===== config.mk =====
export PLATFORM = ihp-sg13g2
export DESIGN_NAME = dm_load_unit
export DESIGN_NICKNAME = d
export VERILOG_FILES = /design/src/rtl/dm_load_unit.sv
export SDC_FILE = /design/constraint.sdc
export NUM_CORES = 1
export LEC_CHECK = 0
export BUFFER_PORTS_ARGS = -buffer_cell sg13g2_buf_2
export CORE_MARGIN = 24
export CORE_UTILIZATION = 56
export CTS_CLUSTER_SIZE = 7
export DETAILED_ROUTE_END_ITERATION = 10
export GPL_ROUTABILITY_DRIVEN = 0
export HOLD_SLACK_MARGIN = 0.03
export PLACE_DENSITY_LB_ADDON = 0.1
export SYNTH_ARGS = -nofsm -noshare
export SYNTH_HDL_FRONTEND = slang
export SYNTH_SLANG_ARGS = --single-unit

===== constraint.sdc =====
create_clock -name clk -period 1.9 [get_ports clk]
set_clock_uncertainty 0.1 [all_clocks]
set_input_delay 0.285 -clock clk [delete_from_list [all_inputs] [get_ports clk]]
set_output_delay 0.285 -clock clk [all_outputs]
set_load 0.05 [all_outputs]

===== src/rtl/dm_load_unit.sv =====
// dm_load_unit: load-side memory access unit.
// Takes a load request from the M stage, issues a word-aligned read to a
// variable-latency data memory, waits for rd_valid (bounded by MAX_WAIT
// cycles), then zero/sign-extends the addressed byte, halfword or word.
//
//   state | meaning
//   IDLE  | no read outstanding; new request may be accepted
//   WAIT  | read issued, rd_en/busy high, waiting for rd_valid
//   DONE  | one-cycle done pulse; a new request may be accepted here
module dm_load_unit #(
  parameter int MAX_WAIT = 15
) (
  input  logic        clk,
  input  logic        reset,
  input  logic        req,
  input  logic [31:0] addr,
  input  logic [3:0]  DEType,
  output logic        rd_en,
  output logic [31:0] rd_addr,
  input  logic        rd_valid,
  input  logic [31:0] rd_data,
  output logic        busy,
  output logic        done,
  output logic [31:0] data_out,
  output logic        adel,
  output logic        timeout
);

  localparam logic [3:0] LT_LW  = 4'b0001;
  localparam logic [3:0] LT_LBU = 4'b0010;
  localparam logic [3:0] LT_LB  = 4'b0011;
  localparam logic [3:0] LT_LHU = 4'b0100;
  localparam logic [3:0] LT_LH  = 4'b0101;

  // Last counter value that still counts as waiting; reaching it without
  // rd_valid abandons the read.
  localparam logic [7:0] WAIT_LAST = 8'(MAX_WAIT - 1);

  typedef enum logic [1:0] {
    S_IDLE = 2'd0,
    S_WAIT = 2'd1,
    S_DONE = 2'd2
  } state_t;

  state_t      state;
  logic [7:0]  wait_cnt;
  logic [1:0]  lat_b;
  logic [3:0]  lat_type;

  logic        type_legal;
  logic        misaligned;
  logic        accept;
  logic        reject;

  logic [7:0]  byte_sel;
  logic [15:0] half_sel;
  logic [31:0] ext_data;

  // Decode the incoming request: legal load type and alignment check.
  always_comb begin
    type_legal = 1'b0;
    misaligned = 1'b0;
    case (DEType)
      LT_LW: begin
        type_legal = 1'b1;
        misaligned = (addr[1:0] != 2'b00);
      end
      LT_LHU, LT_LH: begin
        type_legal = 1'b1;
        misaligned = addr[0];
      end
      LT_LBU, LT_LB: begin
        type_legal = 1'b1;
        misaligned = 1'b0;
      end
      default: begin
        type_legal = 1'b0;
        misaligned = 1'b0;
      end
    endcase
    accept = req && type_legal && !misaligned;
    reject = req && type_legal && misaligned;
  end

  // Pick the addressed byte/halfword out of the returned word and extend it.
  always_comb begin
    case (lat_b)
      2'd0:    byte_sel = rd_data[7:0];
      2'd1:    byte_sel = rd_data[15:8];
      2'd2:    byte_sel = rd_data[23:16];
      default: byte_sel = rd_data[31:24];
    endcase
    half_sel = lat_b[1] ? rd_data[31:16] : rd_data[15:0];
    case (lat_type)
      LT_LW:   ext_data = rd_data;
      LT_LBU:  ext_data = {24'h000000, byte_sel};
      LT_LB:   ext_data = {{24{byte_sel[7]}}, byte_sel};
      LT_LHU:  ext_data = {16'h0000, half_sel};
      LT_LH:   ext_data = {{16{half_sel[15]}}, half_sel};
      default: ext_data = rd_data;
    endcase
  end

  // Sequencer: state, wait counter, latched request and registered outputs.
  always_ff @(posedge clk) begin
    if (reset) begin
      state    <= S_IDLE;
      wait_cnt <= 8'd0;
      lat_b    <= 2'b00;
      lat_type <= 4'b0000;
      rd_en    <= 1'b0;
      rd_addr  <= 32'h0;
      busy     <= 1'b0;
      done     <= 1'b0;
      data_out <= 32'h0;
      adel     <= 1'b0;
      timeout  <= 1'b0;
    end else begin
      done    <= 1'b0;
      adel    <= 1'b0;
      timeout <= 1'b0;
      case (state)
        S_IDLE, S_DONE: begin
          if (accept) begin
            state    <= S_WAIT;
            lat_b    <= addr[1:0];
            lat_type <= DEType;
            rd_addr  <= {addr[31:2], 2'b00};
            wait_cnt <= 8'd0;
            rd_en    <= 1'b1;
            busy     <= 1'b1;
          end else begin
            state <= S_IDLE;
            adel  <= reject;
          end
        end
        S_WAIT: begin
          // A response in the limit cycle still counts: rd_valid is checked first.
          if (rd_valid) begin
            state    <= S_DONE;
            data_out <= ext_data;
            done     <= 1'b1;
            rd_en    <= 1'b0;
            busy     <= 1'b0;
          end else if (wait_cnt == WAIT_LAST) begin
            state   <= S_IDLE;
            timeout <= 1'b1;
            rd_en   <= 1'b0;
            busy    <= 1'b0;
          end else begin
            wait_cnt <= wait_cnt + 8'd1;
          end
        end
        default: begin
          state <= S_IDLE;
          rd_en <= 1'b0;
          busy  <= 1'b0;
        end
      endcase
    end
  end

endmodule


===== ihp-sg13g2_excerpts/config.mk =====
# Some lines of ihp-sg13g2/config.mk
# The design's config.mk overrides what is set with ?=.
export DONT_USE_CELLS += \
sg13g2_lgcp_1 \
sg13g2_sighold \
sg13g2_slgcp_1 \
sg13g2_dfrbp_2
export CORE_MARGIN ?= 17.5
export PLACE_DENSITY ?= 0.65
export MIN_ROUTING_LAYER    ?= Metal2
export MAX_ROUTING_LAYER    ?= Metal5

===== ihp-sg13g2_excerpts/tech.lef =====
# Some lines of ihp-sg13g2/lef/sg13g2_tech.lef
LAYER Metal1
  TYPE ROUTING ;
  DIRECTION HORIZONTAL ;
  PITCH 0.42 ;
  WIDTH 0.16 ;
END Metal1
LAYER Metal2
  TYPE ROUTING ;
  DIRECTION VERTICAL ;
  PITCH 0.48 ;
  WIDTH 0.20 ;
END Metal2
LAYER Metal3
  TYPE ROUTING ;
  DIRECTION HORIZONTAL ;
  PITCH 0.42 ;
  WIDTH 0.20 ;
END Metal3
LAYER Metal4
  TYPE ROUTING ;
  DIRECTION VERTICAL ;
  PITCH 0.48 ;
  WIDTH 0.20 ;
END Metal4
LAYER Metal5
  TYPE ROUTING ;
  DIRECTION HORIZONTAL ;
  PITCH 0.42 ;
  WIDTH 0.20 ;
END Metal5
# Some lines of ihp-sg13g2/lef/sg13g2_stdcell.lef
SITE CoreSite
  CLASS CORE ;
  SIZE 0.48 BY 3.78 ;
END CoreSite

===== ihp-sg13g2_excerpts/setRC.tcl =====
# Some lines of ihp-sg13g2/setRC.tcl
# kohm/um and pF/um, for estimates until the routed wires are extracted.
set_layer_rc -layer Metal2 -resistance 2.53519E-03 -capacitance 1.69121E-04
set_layer_rc -layer Metal3 -resistance 1.54329E-03 -capacitance 1.82832E-04
set_layer_rc -layer Metal4 -resistance 6.31424E-04 -capacitance 1.66454E-04
set_layer_rc -layer Metal5 -resistance 6.84051E-04 -capacitance 8.57431E-05
set_wire_rc -signal -resistance 2.07259E-03 -capacitance 1.73072E-04
set_wire_rc -clock -resistance 2.48603E-03 -capacitance 1.44812E-04

===== ihp-sg13g2_excerpts/cells.lib =====
/* An excerpt, not the whole library; the values are those that the flow read. Cells: for some kinds
   of gate, the type with the most instances after synthesis of the first run. It also covers part
   of the worst setup path after synthesis of the first run. Some of that path's arcs have their
   delay table, in full. Where several tables fit an arc's edges, the slowest sets its delay; tables
   that set no delay on this path are left out. Further tables are examples, with their first few
   index points only. Other cells, attributes and tables are omitted. */
/* ihp-sg13g2/lib/sg13g2_stdcell_typ_1p20V_25C.lib */
library (sg13g2_stdcell_typ_1p20V_25C) {
  delay_model : table_lookup;
  capacitive_load_unit (1,pf);
  leakage_power_unit : "1pW";
  time_unit : "1ns";
  voltage_unit : "1V";
  nom_temperature : 25;
  nom_voltage : 1.2;
  operating_conditions (sg13g2_stdcell_typ_1p20V_25C) {
    process : 1;
    temperature : 25;
    voltage : 1.2;
  }
  lu_table_template (TIMING_DELAY_7x7ds1) {
    variable_1 : input_net_transition;
    variable_2 : total_output_net_capacitance;
  }
  power_lut_template (passive_POWER_7x1ds1) {
    variable_1 : input_transition_time;
  }
  cell (sg13g2_a21oi_1) {
    area : 9.072;
    cell_leakage_power : 114.477;
    pin (Y) {
      direction : "output";
      function : "!((A1*A2)+B1)";
    }
    pin (A1) {
      direction : "input";
      capacitance : 0.00301392;
    }
    pin (A2) {
      direction : "input";
      capacitance : 0.00304949;
    }
    pin (B1) {
      direction : "input";
      capacitance : 0.00287829;
    }
  }
  cell (sg13g2_a221oi_1) {
    area : 14.5152;
    pin (Y) {
      direction : "output";
      function : "!((A1*A2)+(B1*B2)+C1)";
      timing () {
        related_pin : "B2";
        timing_sense : negative_unate;
        timing_type : combinational;
        when : "(A1 * !A2 * B1 * !C1)";
        cell_rise (TIMING_DELAY_7x7ds1) {
          index_1 ("0.0186, 0.0966, 0.174, 0.3294, 0.6408, 1.263, 2.5074");
          index_2 ("0.001, 0.0234, 0.039, 0.0648, 0.108, 0.18, 0.3");
          values ( \
            "0.107336, 0.3069, 0.444153, 0.670791, 1.05023, 1.68157, 2.73412", \
            "0.136267, 0.33759, 0.475176, 0.70241, 1.08132, 1.71433, 2.76564", \
            "0.157489, 0.364341, 0.502094, 0.729024, 1.10886, 1.74051, 2.79396", \
            "0.190059, 0.415989, 0.55627, 0.784059, 1.16386, 1.79589, 2.8489", \
            "0.23475, 0.5061, 0.657984, 0.894278, 1.27707, 1.90975, 2.9628", \
            "0.292029, 0.639331, 0.81966, 1.08393, 1.48967, 2.13348, 3.18669", \
            "0.375875, 0.83052, 1.06028, 1.38107, 1.84952, 2.54799, 3.6347" \
          );
        }
      }
    }
    pin (A1) {
      direction : "input";
      capacitance : 0.00296655;
    }
    pin (A2) {
      direction : "input";
      capacitance : 0.00300247;
    }
    pin (B1) {
      direction : "input";
      capacitance : 0.00292453;
    }
    pin (B2) {
      direction : "input";
      capacitance : 0.00302059;
    }
    pin (C1) {
      direction : "input";
      capacitance : 0.0028559;
    }
  }
  cell (sg13g2_buf_1) {
    area : 7.2576;
    cell_leakage_power : 110.317;
    pin (X) {
      direction : "output";
      function : "A";
    }
    pin (A) {
      direction : "input";
      capacitance : 0.00226339;
    }
  }
  cell (sg13g2_dfrbpq_1) {
    area : 48.9888;
    cell_leakage_power : 510.516;
    pin (Q) {
      direction : "output";
      function : "IQ";
    }
    pin (CLK) {
      direction : "input";
      capacitance : 0.00276968;
      internal_power () {
        rise_power (passive_POWER_7x1ds1) {
          index_1 ("0.0186, 0.0966, 0.174");
          values ( \
            "0.0110468, 0.0106605, 0.0106869" \
          );
        }
      }
    }
    pin (D) {
      direction : "input";
      capacitance : 0.00141962;
    }
    pin (RESET_B) {
      direction : "input";
      capacitance : 0.00508666;
    }
    ff (IQ,IQN) {
      clear : "RESET_B'";
      clocked_on : "CLK";
      next_state : "D";
    }
  }
  cell (sg13g2_inv_1) {
    area : 5.4432;
    cell_leakage_power : 63.0032;
    pin (Y) {
      direction : "output";
      function : "!(A)";
    }
    pin (A) {
      direction : "input";
      capacitance : 0.00286745;
    }
  }
  cell (sg13g2_nand2_1) {
    area : 7.2576;
    cell_leakage_power : 81.2456;
    pin (Y) {
      direction : "output";
      function : "!(A*B)";
    }
    pin (A) {
      direction : "input";
      capacitance : 0.00288593;
    }
    pin (B) {
      direction : "input";
      capacitance : 0.00297812;
    }
  }
  cell (sg13g2_nand2b_1) {
    area : 9.072;
    pin (Y) {
      direction : "output";
      function : "!(!A_N*B)";
      timing () {
        related_pin : "A_N";
        timing_sense : positive_unate;
        timing_type : combinational;
        cell_fall (TIMING_DELAY_7x7ds1) {
          index_1 ("0.0186, 0.0966, 0.174, 0.3294, 0.6408, 1.263, 2.5074");
          index_2 ("0.001, 0.0234, 0.039, 0.0648, 0.108, 0.18, 0.3");
          values ( \
            "0.0626503, 0.158686, 0.222765, 0.32854, 0.505194, 0.799829, 1.29049", \
            "0.0948581, 0.191487, 0.25572, 0.361616, 0.538731, 0.83314, 1.32399", \
            "0.11484, 0.211766, 0.276001, 0.381948, 0.558875, 0.853438, 1.34449", \
            "0.142651, 0.240671, 0.305152, 0.411212, 0.588038, 0.882696, 1.37386", \
            "0.179495, 0.280579, 0.34457, 0.450354, 0.627321, 0.922105, 1.41301", \
            "0.224471, 0.333789, 0.397423, 0.502937, 0.67897, 0.973889, 1.46451", \
            "0.27708, 0.403655, 0.467955, 0.573956, 0.750569, 1.04411, 1.53455" \
          );
        }
      }
    }
    pin (A_N) {
      direction : "input";
      capacitance : 0.00224218;
    }
    pin (B) {
      direction : "input";
      capacitance : 0.00302537;
    }
  }
}

**Word level (Yosys, flattened, before mapping)**

Index checks and enable logic that the tools add are counted.

- Flip-flop bits (word level): 82
- Input bits: 72
- Output and inout bits: 69
- Logic and storage cells: 68

- Add/sub/neg operators: 1
- Equality and inequality tests: 18
- Muxes and demuxes: 19
- Bitwise logic cells: 2
- Reductions and logical operators: 18

Operators with widths:

| cell | number |
|---|---|
| $pmux W32 S4 | 1 |
| $mux W8 | 3 |
| $pmux W8 S3 | 1 |
| $eq A4 B2 Y1 const B | 4 |
| $eq A4 B3 Y1 const B | 4 |
| $mux W16 | 1 |
| $pmux W8 S2 | 1 |
| $add A8 B1 Y8 const B | 1 |
| $eq A8 B4 Y1 const B | 1 |
| $mux W1 | 7 |
| $ne A2 B2 Y1 const B | 3 |
| $reduce_and A2 Y1 | 3 |
| $reduce_or A2 Y1 | 3 |
| $reduce_or A3 Y1 | 2 |
| $reduce_or A5 Y1 | 1 |
| $eq A2 B1 Y1 const B | 2 |
| $eq A2 B2 Y1 const B | 2 |
| $eq A4 B1 Y1 const B | 1 |
| $logic_not A2 Y1 | 2 |
| $mux W2 | 2 |
| $pmux W1 S2 | 2 |
| $pmux W2 S2 | 1 |
| $reduce_and A4 Y1 | 1 |
| $reduce_bool A2 Y1 | 2 |
| other kinds (4) | 7 |

**Longest topological paths before layout**

Gate-level depths: netlist of the first run.

- Depth after elaboration: 7
- Mapped depth: 8
- Gate-level depth less buffers: 5

**Least setup slack after synthesis of the first run**

OpenSTA, ideal clock, no wires.

- Path type: input port to flip-flop
- Start point: input DEType[2]
- End point: register wait_cnt[1]
- Setup time: 0.131 ns
- Arrival: 1.071 ns
- Data required time: 1.669 ns
- Path slack: 0.598 ns
- Stages on the path: 7
- Path buffers: 2
- Cell sequence: nand2b_1 -> a221oi_1 -> or2_1 -> buf_8 -> buf_16 -> nand3_1 -> o21ai_1

- Longest elaborated chain between the ends: 7
- Elaborated cells on any way between the ends: 14
- Classes of those cells: eq/ne (6); mux (2); reduce/logical (6)

RTL lines:

| item | line | source |
|---|---|---|
| start: declaration | 17 | `input logic [3:0] DEType,` |
| $eq A4 B3 Y1 (tied with other cells) | 63 | `case (DEType)` |
| $reduce_or A2 Y1 / $reduce_or A5 Y1 (equally long branches) | -- |  |
| $pmux W1 S2 / $mux W1 (equally long branches) | 63 |  |
| $logic_not A1 Y1 / $logic_and A1 B1 Y1 (equally long branches) | 81 | `accept = req && type_legal && !misaligned;` |
| $logic_and A1 B1 Y1 * | 81 |  |
| $ne A2 B2 Y1 (no source line) * | -- |  |
| $reduce_and A4 Y1 (no source line) * | -- |  |
| end signal: assignment | 151 | `wait_cnt <= wait_cnt + 8'd1;` |
| end: declaration | 46 | `logic [7:0] wait_cnt;` |

Every way passes the cells marked *; elsewhere a longest branch is shown, timed or not.
A chain may end at the register's enable or synchronous reset.

**Worst setup path in the final report of the first run**

- Start point: input DEType[0]
- End point: register rd_addr[16]

- Longest elaborated chain between the ends: 6
- Elaborated cells on any way between the ends: 13
- Classes of those cells: eq/ne (5); mux (2); reduce/logical (6)

RTL lines:

| item | line | source |
|---|---|---|
| $eq A4 B3 Y1 (tied with other cells) | 63 |  |
| $reduce_or A2 Y1 / $reduce_or A5 Y1 (equally long branches) | -- |  |
| $pmux W1 S2 / $mux W1 (equally long branches) | 63 |  |
| $logic_not A1 Y1 / $logic_and A1 B1 Y1 (equally long branches) | 81 |  |
| $logic_and A1 B1 Y1 * | 81 |  |
| $reduce_and A2 Y1 (no source line) * | -- |  |
| end signal: assignment | 128 | `rd_addr <= {addr[31:2], 2'b00};` |
| end: declaration | 19 | `output logic [31:0] rd_addr,` |

Marks and branches as above.

**Cells and area after synthesis of the first run, for the excerpt's cell types**

Cells by type:

| cell | number | area of all instances (µm²) |
|---|---|---|
| nand2_1 | 103 | 747.5 |
| dfrbpq_1 | 82 | 4017.1 |
| a21oi_1 | 47 | 426.4 |
| inv_1 | 45 | 244.9 |
| a221oi_1 | 41 | 595.1 |
| buf_1 | 22 | 159.7 |
| nand2b_1 | 10 | 90.7 |
| other types (24) | 111 | 1200.7 |
| total | 461 | 7482.1 |

**Cell delays on the worst setup path before layout of the first run**

OpenSTA, ideal clock, no wires.

- Path type: input port to flip-flop
- Arrival at the input port: 0.2850 ns

Arcs:

| cell | arc | transitions | slew at the input (ns) | load (pF) | cell delay (ns) |
|---|---|---|---|---|---|
| nand2b_1 | A_N->Y | fall->fall | 0.0000 | 0.0030 | 0.0633 |
| a221oi_1 | B2->Y | fall->rise | 0.0327 | 0.0115 | 0.2064 |
| or2_1 | A->X | rise->rise | 0.2114 | 0.0087 | 0.1492 |
| buf_8 | A->X | rise->rise | 0.0510 | 0.0227 | 0.0801 |
| buf_16 | A->X | rise->rise | 0.0263 | 0.0318 | 0.0658 |
| nand3_1 | B->Y | rise->fall | 0.0223 | 0.0121 | 0.1218 |
| o21ai_1 | A2->Y | fall->rise | 0.1266 | 0.0014 | 0.0990 |

- Arrival: 1.0706 ns
- Data required time: 1.6686 ns
- Path slack: 0.5980 ns

==> results of run 1 <==
-- worst max-delay path: cells and delay by family --
kind                   cells  cell delay (ns)
buffers and inverters      4             0.82
AO/OA/AOI/OAI              1             0.10
AND/OR/NAND/NOR            4             0.63
-- cell usage in the layout (no fill, tap or decap), types with 5 or more instances in the layout --
master and count:
buf_2 140, nand2_1 103, dfrbpq_1 82, tiehi 82, inv_1 59, a21oi_1 47, a221oi_1 41, dlygate4sd3_1 41
buf_1 38, nor2_1 18, buf_8 16, a22oi_1 12, nand2b_1 10, mux2_1 10, o21ai_1 9, nand3_1 9
and2_1 7, nor2b_1 7, nor3_1 5
-- per-stage QoR --
stage	setup WS, ns	power, mW
finish	0.169	4.01
global route	0.0714	4.14
CTS	0.309	3.99
detailed placement	0.252	2.83
global placement	0.355	2.82
floorplan	0.598	2.70
-- state kept, by name, summed over array words and instances (netlist names) --
register,count
timeout,1
data_out,32
lat_b,2
rd_addr,30
done,1
state,2
lat_type,4
busy,1
wait_cnt,8
adel,1
-- logic make-up (layout without fill, tap and decap cells) --
| family | count (synthesis) | after routing | share of synthesized area |
|---|---|---|---|
| simple gates | 175 | 175 | 0.189 |
| compound gates | 112 | 112 | 0.170 |
| other cells | 2 | 84 | 0.00194 |
| mux | 10 | 10 | 0.0242 |
| buf+inv | 80 | 295 | 0.0781 |
| flops | 82 | 82 | 0.537 |
-- layout make-up --
type | count | share of cell area
sequential | 82 | 0.385
multi-input combinational | 297 | 0.275
timing repair buffer | 219 | 0.213
tie | 84 | 0.0585
clock buffer | 17 | 0.0376
inverter | 45 | 0.0235
clock inverter | 14 | 0.00731
-- cell usage after synthesis (2+ instances only) --
library cell	number
nand3_1	9
and4_1	2
inv_1	45
nor2_1	18
nor3_1	5
nand3b_1	2
nand2b_1	10
nand2_1	103
o21ai_1	9
or2_1	4
dfrbpq_1	82
and2_1	7
a22oi_1	12
nand4_1	3
a221oi_1	41
mux2_1	10
buf_1	22
buf_2	9
buf_4	2
a21o_1	3
a21oi_1	47
nor2b_1	7
-- what timing repair did --
| action | CTS | global route |
|---|---|---|
| hold buffers | 32 | 9 |
| hold endpoints to repair | 32 | 9 |
| resized for setup | 0 | 0 |
-- worst max path at each step --
stage                     cells past startpoint       from                        to  slack [ns]
after floorplan                               7  DEType[2]  wait_cnt[1]$_SDFFE_PP0P_        0.60
after global placement                        8  DEType[2]  rd_addr[17]$_SDFFE_PP0P_        0.35
after detailed placement                      8  DEType[2]  rd_addr[16]$_SDFFE_PP0P_        0.25
after CTS                                     9    addr[0]  rd_addr[16]$_SDFFE_PP0P_        0.31
after global routing                          9  DEType[1]  rd_addr[20]$_SDFFE_PP0P_        0.07
final                                         9  DEType[0]  rd_addr[16]$_SDFFE_PP0P_        0.17
-- report_power, final --
group          internal (mW)  switching (mW)  total (mW)
registers               2.41          0.0247        2.44
logic                  0.174           0.263       0.437
clock network          0.656           0.476        1.13
total                   3.24           0.764        4.01
-- layer usage --
layer   vias to the layer above  share of wire  track usage
Metal4                        4          0.043      0.00102
Metal3                      159           0.42        0.147
Metal2                     1966           0.54        0.256
Metal1                     2143              -            -
Metal5                        -        0.00030            0
==> results.tsv, run 1 <==
metric	value	unit
status	finished with violations	
violated checks	max-fanout violations	
HP Class	in2reg	
RSZ-0062 raised after global routing	false	
Metal3 WL post-DR	8.41	mm
Crit path arrival time	1.83	ns
Critical Path, Cell by Cell	dlygate4sd3_1 -> buf_2 -> nor3_1 -> or4_1 -> or2_1 -> buf_1 -> buf_1 -> nand2_1 -> a21oi_1	
Worst R2R Setup Slack	0.41	ns
die height	164	µm
CTS Buffer Depth	2	
first-pass iteration count of the detailed router	5	
# rows	29	
WL final	20.0	mm
final core utilization	0.825	
Residual DRC	0	
Worst VDD drop	3.48	mV
drt via density	5.64	
first-pass GRT wire length	29.4	mm
WHS Endpoint	data_out[6]$_SDFFE_PP0P_	
Max-slew headroom	0.818	
Netlist cell types	31	
Reg area	4020	µm²
Required @ worst endpoint	2.00	ns
final non-filler cell area	10400	µm²
largest net degree at the start of global routing	17	
Avg Inst Size Synth	16.2	µm²
number of port buffers	138	
Top FF cell, synth	dfrbpq_1	
CP Launch Type	input port	
routed wl Metal4	867	µm
worst-path fanout max	8	
Final Non-Filler Cells	758	
fin. max-slew vios	0	
setup_tns	0	ns
CTS Buf Count	17	
slowest stage delay, CP	0.38	ns
initial antenna violation count	0	
max-fanout violation count	1	
H-tree Lvls	4	
Congestion Overflow GR	0	
#FFs+latches synth	82	
vias in the first global route	4236	
FMAX	578	MHz
cell taking the most area after synthesis	dfrbpq_1	
Worst Setup End Kind	flop	
multi-input logic area	2870	µm²
Fin. Hold Viols	0	
final hold slack	0.0447	ns
n_diodes	0	
Nets	818	
Well Taps	0	
CTS root buffer	buf_4	
routed len/inst	26.4	µm
core area	12600	µm²
clk slew on worst S/H paths	0.03	ns
CTS tree	done	
Worst Max-Slew Pin Slew	0.457	ns
routed vias	4272	
post-synthesis sequential area ratio	0.537	
WL Metal2	10.7	mm
Post-Synthesis Cells	461	
filler cell count	458	
synth warn	1	
Period minus WS final	1.73	ns
r2r worst-path depth	5	
worst reg2reg endpoint	data_out[2]$_SDFFE_PP0P_	
Crit Path Class	in2reg	
slowest CP cell	dlygate4sd3_1	
most used cell, CP	buf_1	
dpl hpwl	14.4	mm
worst hold start	rd_data[6]	
CTS Sinks	82	
max cap viols	0	
full die area	26800	µm²
total global routing track utilization	0.0981	
Initial Util	0.593	
P&R area growth vs syn	39.3	%
power per cell area	384	nW/µm²
post-CTS setup repair buffer count	0	
Synth Cell Area	7480	µm²
starting DRC count in detailed routing	386	
Final ANT Viol Nets	0	
share of cells above drive strength 1	0.210	
IO Pins	141	
width of the die	164	µm
worst hold path depth	3	
Worst R2R Start	lat_b[1]$_SDFFE_PP0P_	
top cell type's share of synthesized area	0.537	
Setup Viol. Count Final	0	
DP Cell Count	686	
Final Cycle Share	0.911	
P_leak	218	nW
synth top area cells	dfrbpq_1 54%, nand2_1 10%, a221oi_1 8.0%	
dpl cell area	9280	µm²
worst skew pair latency	0.33	ns
(Power assumes the default switching activity.)
==> inputs of run 2 (changes only) <==
==> constraint.sdc (replaced) <==
create_clock -name clk -period 2 [get_ports clk]
set_clock_uncertainty 0.1 [all_clocks]
set_input_delay 0.3 -clock clk [delete_from_list [all_inputs] [get_ports clk]]
set_output_delay 0.3 -clock clk [all_outputs]
set_load 0.05 [all_outputs]
==> run 2 against run 1 <==
The flow still finishes with violations (max-fanout violations). Count of clock-buffer cells in the layout stayed put. Worst hold slack worse by 0.0012 ns. Non-clock buffer count is 12 lower. Sequential power is 5% lower. Via count is 4.3% lower. Setup slack better by 0.28 ns. First-iteration DRC count is 23% lower. Final cell count is 1.6% lower. Die area stayed put. Routed wire length is 8.8% lower. Sequential cell count stayed put. Largest power group unchanged.
==> results.tsv, run 2 (synthesis results as in run 1) <==
metric	value	unit	change
Int Pwr	3.07	mW	was 3.24 mW
status	finished with violations		unchanged
Initial Util	0.593		unchanged
routed vias	4089		was 4272
width of the die	164	µm	unchanged
fin. max-slew vios	0		unchanged
CP Launch Type	flop		was input port
Worst VDD drop	4.64	mV	was 3.48 mV
Largest regs	data_out (32), rd_addr (30), wait_cnt (8)		unchanged
WL final	18.3	mm	was 20.0 mm
Nets	806		was 818
leading cell types in the layout, fill and taps excluded	141 x buf_2, 103 x nand2_1, 82 x dfrbpq_1, 82 x tiehi, 59 x inv_1		was 140 x buf_2, 103 x nand2_1, 82 x dfrbpq_1, 82 x tiehi, 59 x inv_1
most common cell after layout, fill and taps aside	buf_2		unchanged
Final ANT Viol Nets	0		unchanged
Worst R2R Start	lat_b[1]$_SDFFE_PP0P_		unchanged
IO Pins	141		unchanged
# rows	29		unchanged
largest delay contributor family on the critical path	simple AND/OR/NAND/NOR gates		was buffers and inverters
CTS tree	done		unchanged
P_leak	222	nW	was 218 nW
dpl hpwl	14.4	mm	about the same
r2r worst-path depth	6		was 5
Worst Max-Slew Pin Slew	0.409	ns	was 0.457 ns
CTS Sinks	82		unchanged
Setup Viol. Count Final	0		unchanged
max reg flops	32		unchanged
dpl cell area	9270	µm²	was 9280 µm²
Seq pwr share	0.613		was 0.608
drt via density	5.48		was 5.64
Max-slew headroom	0.837		was 0.818
sw frac	0.187		was 0.191
worst path bufs/invs	1		was 4
P&R area growth vs syn	36.9	%	was 39.3%
slowest CP cell	nor2_1		was dlygate4sd3_1
worst hold path depth	3		unchanged
first-pass GRT wire length	27.8	mm	was 29.4 mm
post_cts resized	0		unchanged
Well Taps	0		unchanged
n_diodes	0		unchanged
Psw	0.704	mW	was 0.764 mW
full die area	26800	µm²	unchanged
most flop-heavy register	data_out		unchanged
slowest stage delay, CP	0.28	ns	was 0.38 ns
first-pass iteration count of the detailed router	4		was 5
Crit Path Class	reg2reg		was in2reg
max cap viols	0		unchanged
HP Class	in2reg		unchanged
Critical Path, Cell by Cell	buf_1 -> nand2b_1 -> nor2_1 -> nor2_1 -> a221oi_1 -> a221oi_1		was dlygate4sd3_1 -> buf_2 -> nor3_1 -> or4_1 -> or2_1 -> buf_1 -> buf_1 -> nand2_1 -> a21oi_1
H-tree Lvls	4		unchanged
largest net degree at the start of global routing	17		unchanged
setup_tns	0	ns	unchanged
initial antenna violation count	0		unchanged
vias in the first global route	4224		was 4236
power per cell area	368	nW/µm²	was 384 nW/µm²
max-fanout violation count	1		unchanged
worst-path fanout max	7		was 8
Worst R2R Setup Slack	0.45	ns	was 0.41 ns
FMAX	646	MHz	
Residual DRC	0		unchanged
CTS Buffer Depth	2		unchanged
routed len/inst	24.5	µm	was 26.4 µm
clk slew on worst S/H paths	0.03	ns	about the same
Required @ worst endpoint	2.10	ns	was 2.00 ns
total global routing track utilization	0.0935		was 0.0981
number of port buffers	138		unchanged
combinational share of power	0.105		was 0.109
clock network fraction of total power	0.282		was 0.283
GR Util Metal3	0.142		was 0.147
core area	12600	µm²	unchanged
Final Cycle Share	0.774		
Congestion Overflow GR	0		unchanged
worst skew pair latency	0.34	ns	was 0.33 ns
violated checks	max-fanout violations		unchanged
GRT busiest layer	Metal2		unchanged
GRT Metal2 Usage	0.242		was 0.256
Crit path arrival time	1.65	ns	was 1.83 ns
Period minus WS final	1.55	ns	
starting DRC count in detailed routing	296		was 386
CTS Buf Count	17		unchanged
die height	164	µm	unchanged
CTS root buffer	buf_4		unchanged
share of cells above drive strength 1	0.214		was 0.210
final non-filler cell area	10200	µm²	was 10400 µm²
worst hold start	addr[19]		was rd_data[6]
Worst Setup End Kind	flop		unchanged
RSZ-0062 raised after global routing	false		unchanged
WHS Endpoint	rd_addr[19]$_SDFFE_PP0P_		was data_out[6]$_SDFFE_PP0P_
worst reg2reg endpoint	data_out[7]$_SDFFE_PP0P_		was data_out[2]$_SDFFE_PP0P_
Fin. Hold Viols	0		unchanged
Metal4 GRT Util	0.000853		was 0.00102
## run 2: power groups by stage
stage / logic [mW] / clock network, mW / registers (mW)
CTS: 0.379 / 1.09 / 2.31
detailed placement: 0.350 / 0 / 2.34
finish: 0.395 / 1.07 / 2.31
global placement: 0.343 / 0 / 2.34
global route: 0.428 / 1.16 / 2.32
floorplan: 0.153 / 0 / 2.41
## run 2: routing by layer
metal / routed length, µm / up-vias
Metal1: - / 2119
Metal2: 9460 / 1843
Metal3: 8150 / 125
Metal4: 636 / 2
Metal5: 4 / -
## run 2: repair_timing
item | in CTS | in global routing
setup endpoints to repair | 0 | 0
setup buffers | 0 | 0
hold buffers | 23 | 8
endpoints found under the hold margin | 23 | 8
## run 2: area by class of cell
| cell class | instances | area, µm² |
|---|---|---|
| clock buffer | 17 | 392 |
| clock inverter | 14 | 76.2 |
| fill | 503 | 2380 |
| inverter | 45 | 245 |
| multi-input combinational | 297 | 2870 |
| sequential | 82 | 4020 |
| tie | 84 | 610 |
| timing repair buffer | 207 | 2040 |
## run 2: tightest hold or removal path, delay by kind of cell
family | cells | cell delay, ns
and+or+nand+nor | 1 | 0.03
AOI/OAI and AO/OA | 1 | 0.05
buffers and inverters | 1 | 0.06
## run 2: worst max-delay path by stage
| stage | slack [ns] | end | cells after the start | start |
|---|---|---|---|---|
| after floorplan | 0.68 | wait_cnt[1]$_SDFFE_PP0P_ | 7 | DEType[2] |
| after global routing | 0.34 | data_out[7]$_SDFFE_PP0P_ | 6 | lat_b[1]$_SDFFE_PP0P_ |
| after CTS | 0.46 | data_out[7]$_SDFFE_PP0P_ | 6 | lat_b[1]$_SDFFE_PP0P_ |
| after detailed placement | 0.32 | rd_addr[6]$_SDFFE_PP0P_ | 8 | DEType[2] |
| final | 0.45 | data_out[7]$_SDFFE_PP0P_ | 6 | lat_b[1]$_SDFFE_PP0P_ |
| after global placement | 0.41 | rd_addr[11]$_SDFFE_PP0P_ | 8 | DEType[2] |
## run 2: stage by stage
step | utilization | setup WS [ns] | hold slack [ns] | power (mW) | instances
floorplan | - | 0.683 | 0.186 | 2.56 | 543
global placement | 0.734 | 0.406 | 0.185 | 2.68 | 684
detailed placement | 0.734 | 0.322 | 0.190 | 2.69 | 684
CTS | 0.801 | 0.456 | 0.0310 | 3.78 | 738
global route | 0.811 | 0.336 | 0.0323 | 3.90 | 746
finish | 0.811 | 0.452 | 0.0435 | 3.77 | 746
==> inputs of run 3 (changes only) <==
--- a/config.mk
+++ b/config.mk
@@ -7,7 +7,7 @@
 export LEC_CHECK = 0
 export BUFFER_PORTS_ARGS = -buffer_cell sg13g2_buf_2
 export CORE_MARGIN = 24
-export CORE_UTILIZATION = 56
+export CORE_UTILIZATION = 47
 export CTS_CLUSTER_SIZE = 7
 export DETAILED_ROUTE_END_ITERATION = 10
 export GPL_ROUTABILITY_DRIVEN = 0
==> constraint.sdc (replaced) <==
create_clock -name clk -period 1.4 [get_ports clk]
set_clock_uncertainty 0.1 [all_clocks]
set_input_delay 0.21 -clock clk [delete_from_list [all_inputs] [get_ports clk]]
set_output_delay 0.21 -clock clk [all_outputs]
set_load 0.05 [all_outputs]
==> run 3 against run 2 <==
The run still ends with max-fanout violations unresolved. Setup slack got worse by 0.36 ns. Count of clock-buffer cells in the layout unchanged. Sequential power increased by 43%. Critical path type is now in2reg. Critical path depth grew 3. Final cell count is 6.3% higher. Combinational power up 64%. Highest routed layer is now Metal4. Clock power up 42%. Global-route usage fell by 0.85 points. Sequential share of layout area decreased by 2.8 points.
==> results.tsv, run 3 (synthesis results as in run 1) <==
metric	value	unit	change
status	finished with violations		unchanged
violated checks	max-fanout violations		unchanged
clock network fraction of total power	0.278		was 0.282
worst path bufs/invs	5		was 1
core area	15200	µm²	was 12600 µm²
final core utilization	0.724		was 0.811
Seq pwr share	0.603		was 0.613
CP Launch Type	input port		was flop
routed vias	4173		was 4089
Well Taps	0		unchanged
Crit path arrival time	1.41	ns	was 1.65 ns
share of cells above drive strength 1	0.228		was 0.214
filler cell count	699		was 503
Final Non-Filler Cells	793		was 746
first-pass iteration count of the detailed router	4		unchanged
Final Cycle Share	0.934		
Required @ worst endpoint	1.50	ns	was 2.10 ns
Period minus WS final	1.31	ns	
combinational share of power	0.118		was 0.105
P_leak	340	nW	was 222 nW
CTS Sinks	82		unchanged
leading cell types in the layout, fill and taps excluded	146 x buf_2, 102 x nand2_1, 82 x dfrbpq_1, 82 x tiehi		was 141 x buf_2, 103 x nand2_1, 82 x dfrbpq_1, 82 x tiehi, 59 x inv_1
FMAX	765	MHz	
multi-input logic area	2890	µm²	was 2870 µm²
most flop-heavy register	data_out		unchanged
DP Cell Count	701		was 684
drt via density	5.26		was 5.48
Congestion Overflow GR	0		unchanged
clk slew on worst S/H paths	0.03	ns	about the same
Residual DRC	0		unchanged
IO Pins	141		unchanged
max-fanout violation count	1		unchanged
worst skew pair latency	0.33	ns	was 0.34 ns
setup_tns	0	ns	unchanged
P&R area growth vs syn	47.3	%	was 36.9%
slowest stage delay, CP	0.35	ns	was 0.28 ns
CTS Buf Count	17		unchanged
Metal3 WL post-DR	8.48	mm	was 8.15 mm
HP Class	in2reg		unchanged
total global routing track utilization	0.0850		was 0.0935
Setup Viol. Count Final	0		unchanged
dpl hpwl	14.9	mm	was 14.4 mm
Nets	853		was 806
vias in the first global route	4365		was 4224
routed wl Metal4	531	µm	was 636 µm
initial antenna violation count	0		unchanged
Initial Util	0.492		was 0.593
full die area	30300	µm²	was 26800 µm²
Worst Max-Slew Pin Slew	0.278	ns	was 0.409 ns
number of port buffers	138		unchanged
Critical Path, Cell by Cell	dlygate4sd3_1 -> buf_2 -> inv_1 -> a221oi_1 -> or2_2 -> buf_8 -> buf_8 -> nand2_1 -> a21oi_1		was buf_1 -> nand2b_1 -> nor2_1 -> nor2_1 -> a221oi_1 -> a221oi_1
Reg area	4020	µm²	unchanged
worst-path fanout max	8		was 7
starting DRC count in detailed routing	239		was 296
first-pass GRT wire length	29.8	mm	was 27.8 mm
WL Metal2	10.1	mm	was 9.46 mm
Largest regs	data_out (32), rd_addr (30), wait_cnt (8)		unchanged
RSZ-0062 raised after global routing	false		unchanged
power per cell area	497	nW/µm²	was 368 nW/µm²
Int Pwr	4.46	mW	was 3.07 mW
CTS Buffer Depth	2		unchanged
Fin. Hold Viols	0		unchanged
top layer in use	Metal4		was Metal5
largest net degree at the start of global routing	17		unchanged
largest delay contributor family on the critical path	buffers and inverters		was simple AND/OR/NAND/NOR gates
Tot Pwr	5.48	mW	was 3.77 mW
most used cell, CP	buf_8		
WL final	19.1	mm	was 18.3 mm
final non-filler cell area	11000	µm²	was 10200 µm²
slowest CP cell	dlygate4sd3_1		was nor2_1
Psw	1.02	mW	was 0.704 mW
die height	174	µm	was 164 µm
Worst VDD drop	11.6	mV	was 4.64 mV
dpl cell area	9510	µm²	was 9270 µm²
fin. max-slew vios	0		unchanged
Final ANT Viol Nets	0		unchanged
routed len/inst	24.1	µm	was 24.5 µm
sw frac	0.187		about the same
Max-slew headroom	0.889		was 0.837
Crit Path Class	in2reg		was reg2reg
max cap viols	0		unchanged
CTS root buffer	buf_4		unchanged
H-tree Lvls	4		unchanged
max reg flops	32		unchanged
Worst Setup End Kind	flop		unchanged
# rows	32		was 29
width of the die	174	µm	was 164 µm
CTS tree	done		unchanged
most common cell after layout, fill and taps aside	buf_2		unchanged
n_diodes	0		unchanged
[run 3: cell types whose count changed in the layout (fill, tap and decap cells not counted), sizes merged]
cell / change
buf: +19
dlygate4sd3: +28
[run 3: power groups by stage]
| stage | Combinational (mW) | Clock [mW] | Sequential [mW] |
|---|---|---|---|
| 2_1_floorplan | 0.219 | 0 | 3.44 |
| 3_3_place_gp | 0.520 | 0 | 3.34 |
| 3_5_place_dp | 0.528 | 0 | 3.34 |
| 4_1_cts | 0.630 | 1.57 | 3.30 |
| 5_1_grt | 0.705 | 1.65 | 3.31 |
| 6_report | 0.649 | 1.52 | 3.31 |
[run 3: final cells by class]
cell class | count | share of cell area
Sequential cell | 82 | 0.365
Clock buffer | 17 | 0.0356
Timing Repair Buffer | 254 | 0.253
Tie cell | 84 | 0.0553
Multi-Input combinational cell | 297 | 0.262
Inverter | 45 | 0.0222
Clock inverter | 14 | 0.00691
[run 3: timing repair]
| action | 4_1_cts | 5_1_grt |
|---|---|---|
| setup buffers | 0 | 3 |
| resized for setup | 0 | 12 |
| setup endpoints to repair | 0 | 45 |
| hold endpoints to repair | 59 | 0 |
| hold buffers | 59 | 0 |
[run 3: per-layer routing]
| metal | vias to the layer above | GRT usage |
|---|---|---|
| Metal2 | 1864 | 0.218 |
| Metal5 | - | 0 |
| Metal3 | 98 | 0.132 |
| Metal4 | 0 | 0 |
| Metal1 | 2211 | - |
[run 3: worst register-to-register path, delay by kind of cell, from the launching register on]
| kind | cells | stage delay (ns) |
|---|---|---|
| buffers and inverters | 4 | 0.43 |
| flip-flops | 1 | 0.22 |
| AND/OR/NAND/NOR | 2 | 0.26 |
| AO/OA/AOI/OAI | 1 | 0.15 |
[run 3: path summary, 6_finish.rpt]
path,startpoint,to,slack [ns],cells after the start
min,rd_data[15],data_out[15]$_SDFFE_PP0P_,0.04,3
max,addr[0],rd_addr[13]$_SDFFE_PP0P_,0.09,9
max reg2reg,state[0]$_SDFFE_PP0P_,data_out[9]$_SDFFE_PP0P_,0.10,7
min reg2reg,data_out[18]$_SDFFE_PP0P_,data_out[18]$_SDFFE_PP0P_,0.20,2
[run 3: per-stage QoR]
stage / setup WS (ns) / hold WS (ns)
2_1_floorplan: 0.173 / 0.186
3_3_place_gp: 0.0742 / 0.186
3_5_place_dp: -0.00440 / 0.191
4_1_cts: 0.0102 / 0.0388
5_1_grt: 0.000412 / 0.0311
6_report: 0.0926 / 0.0352
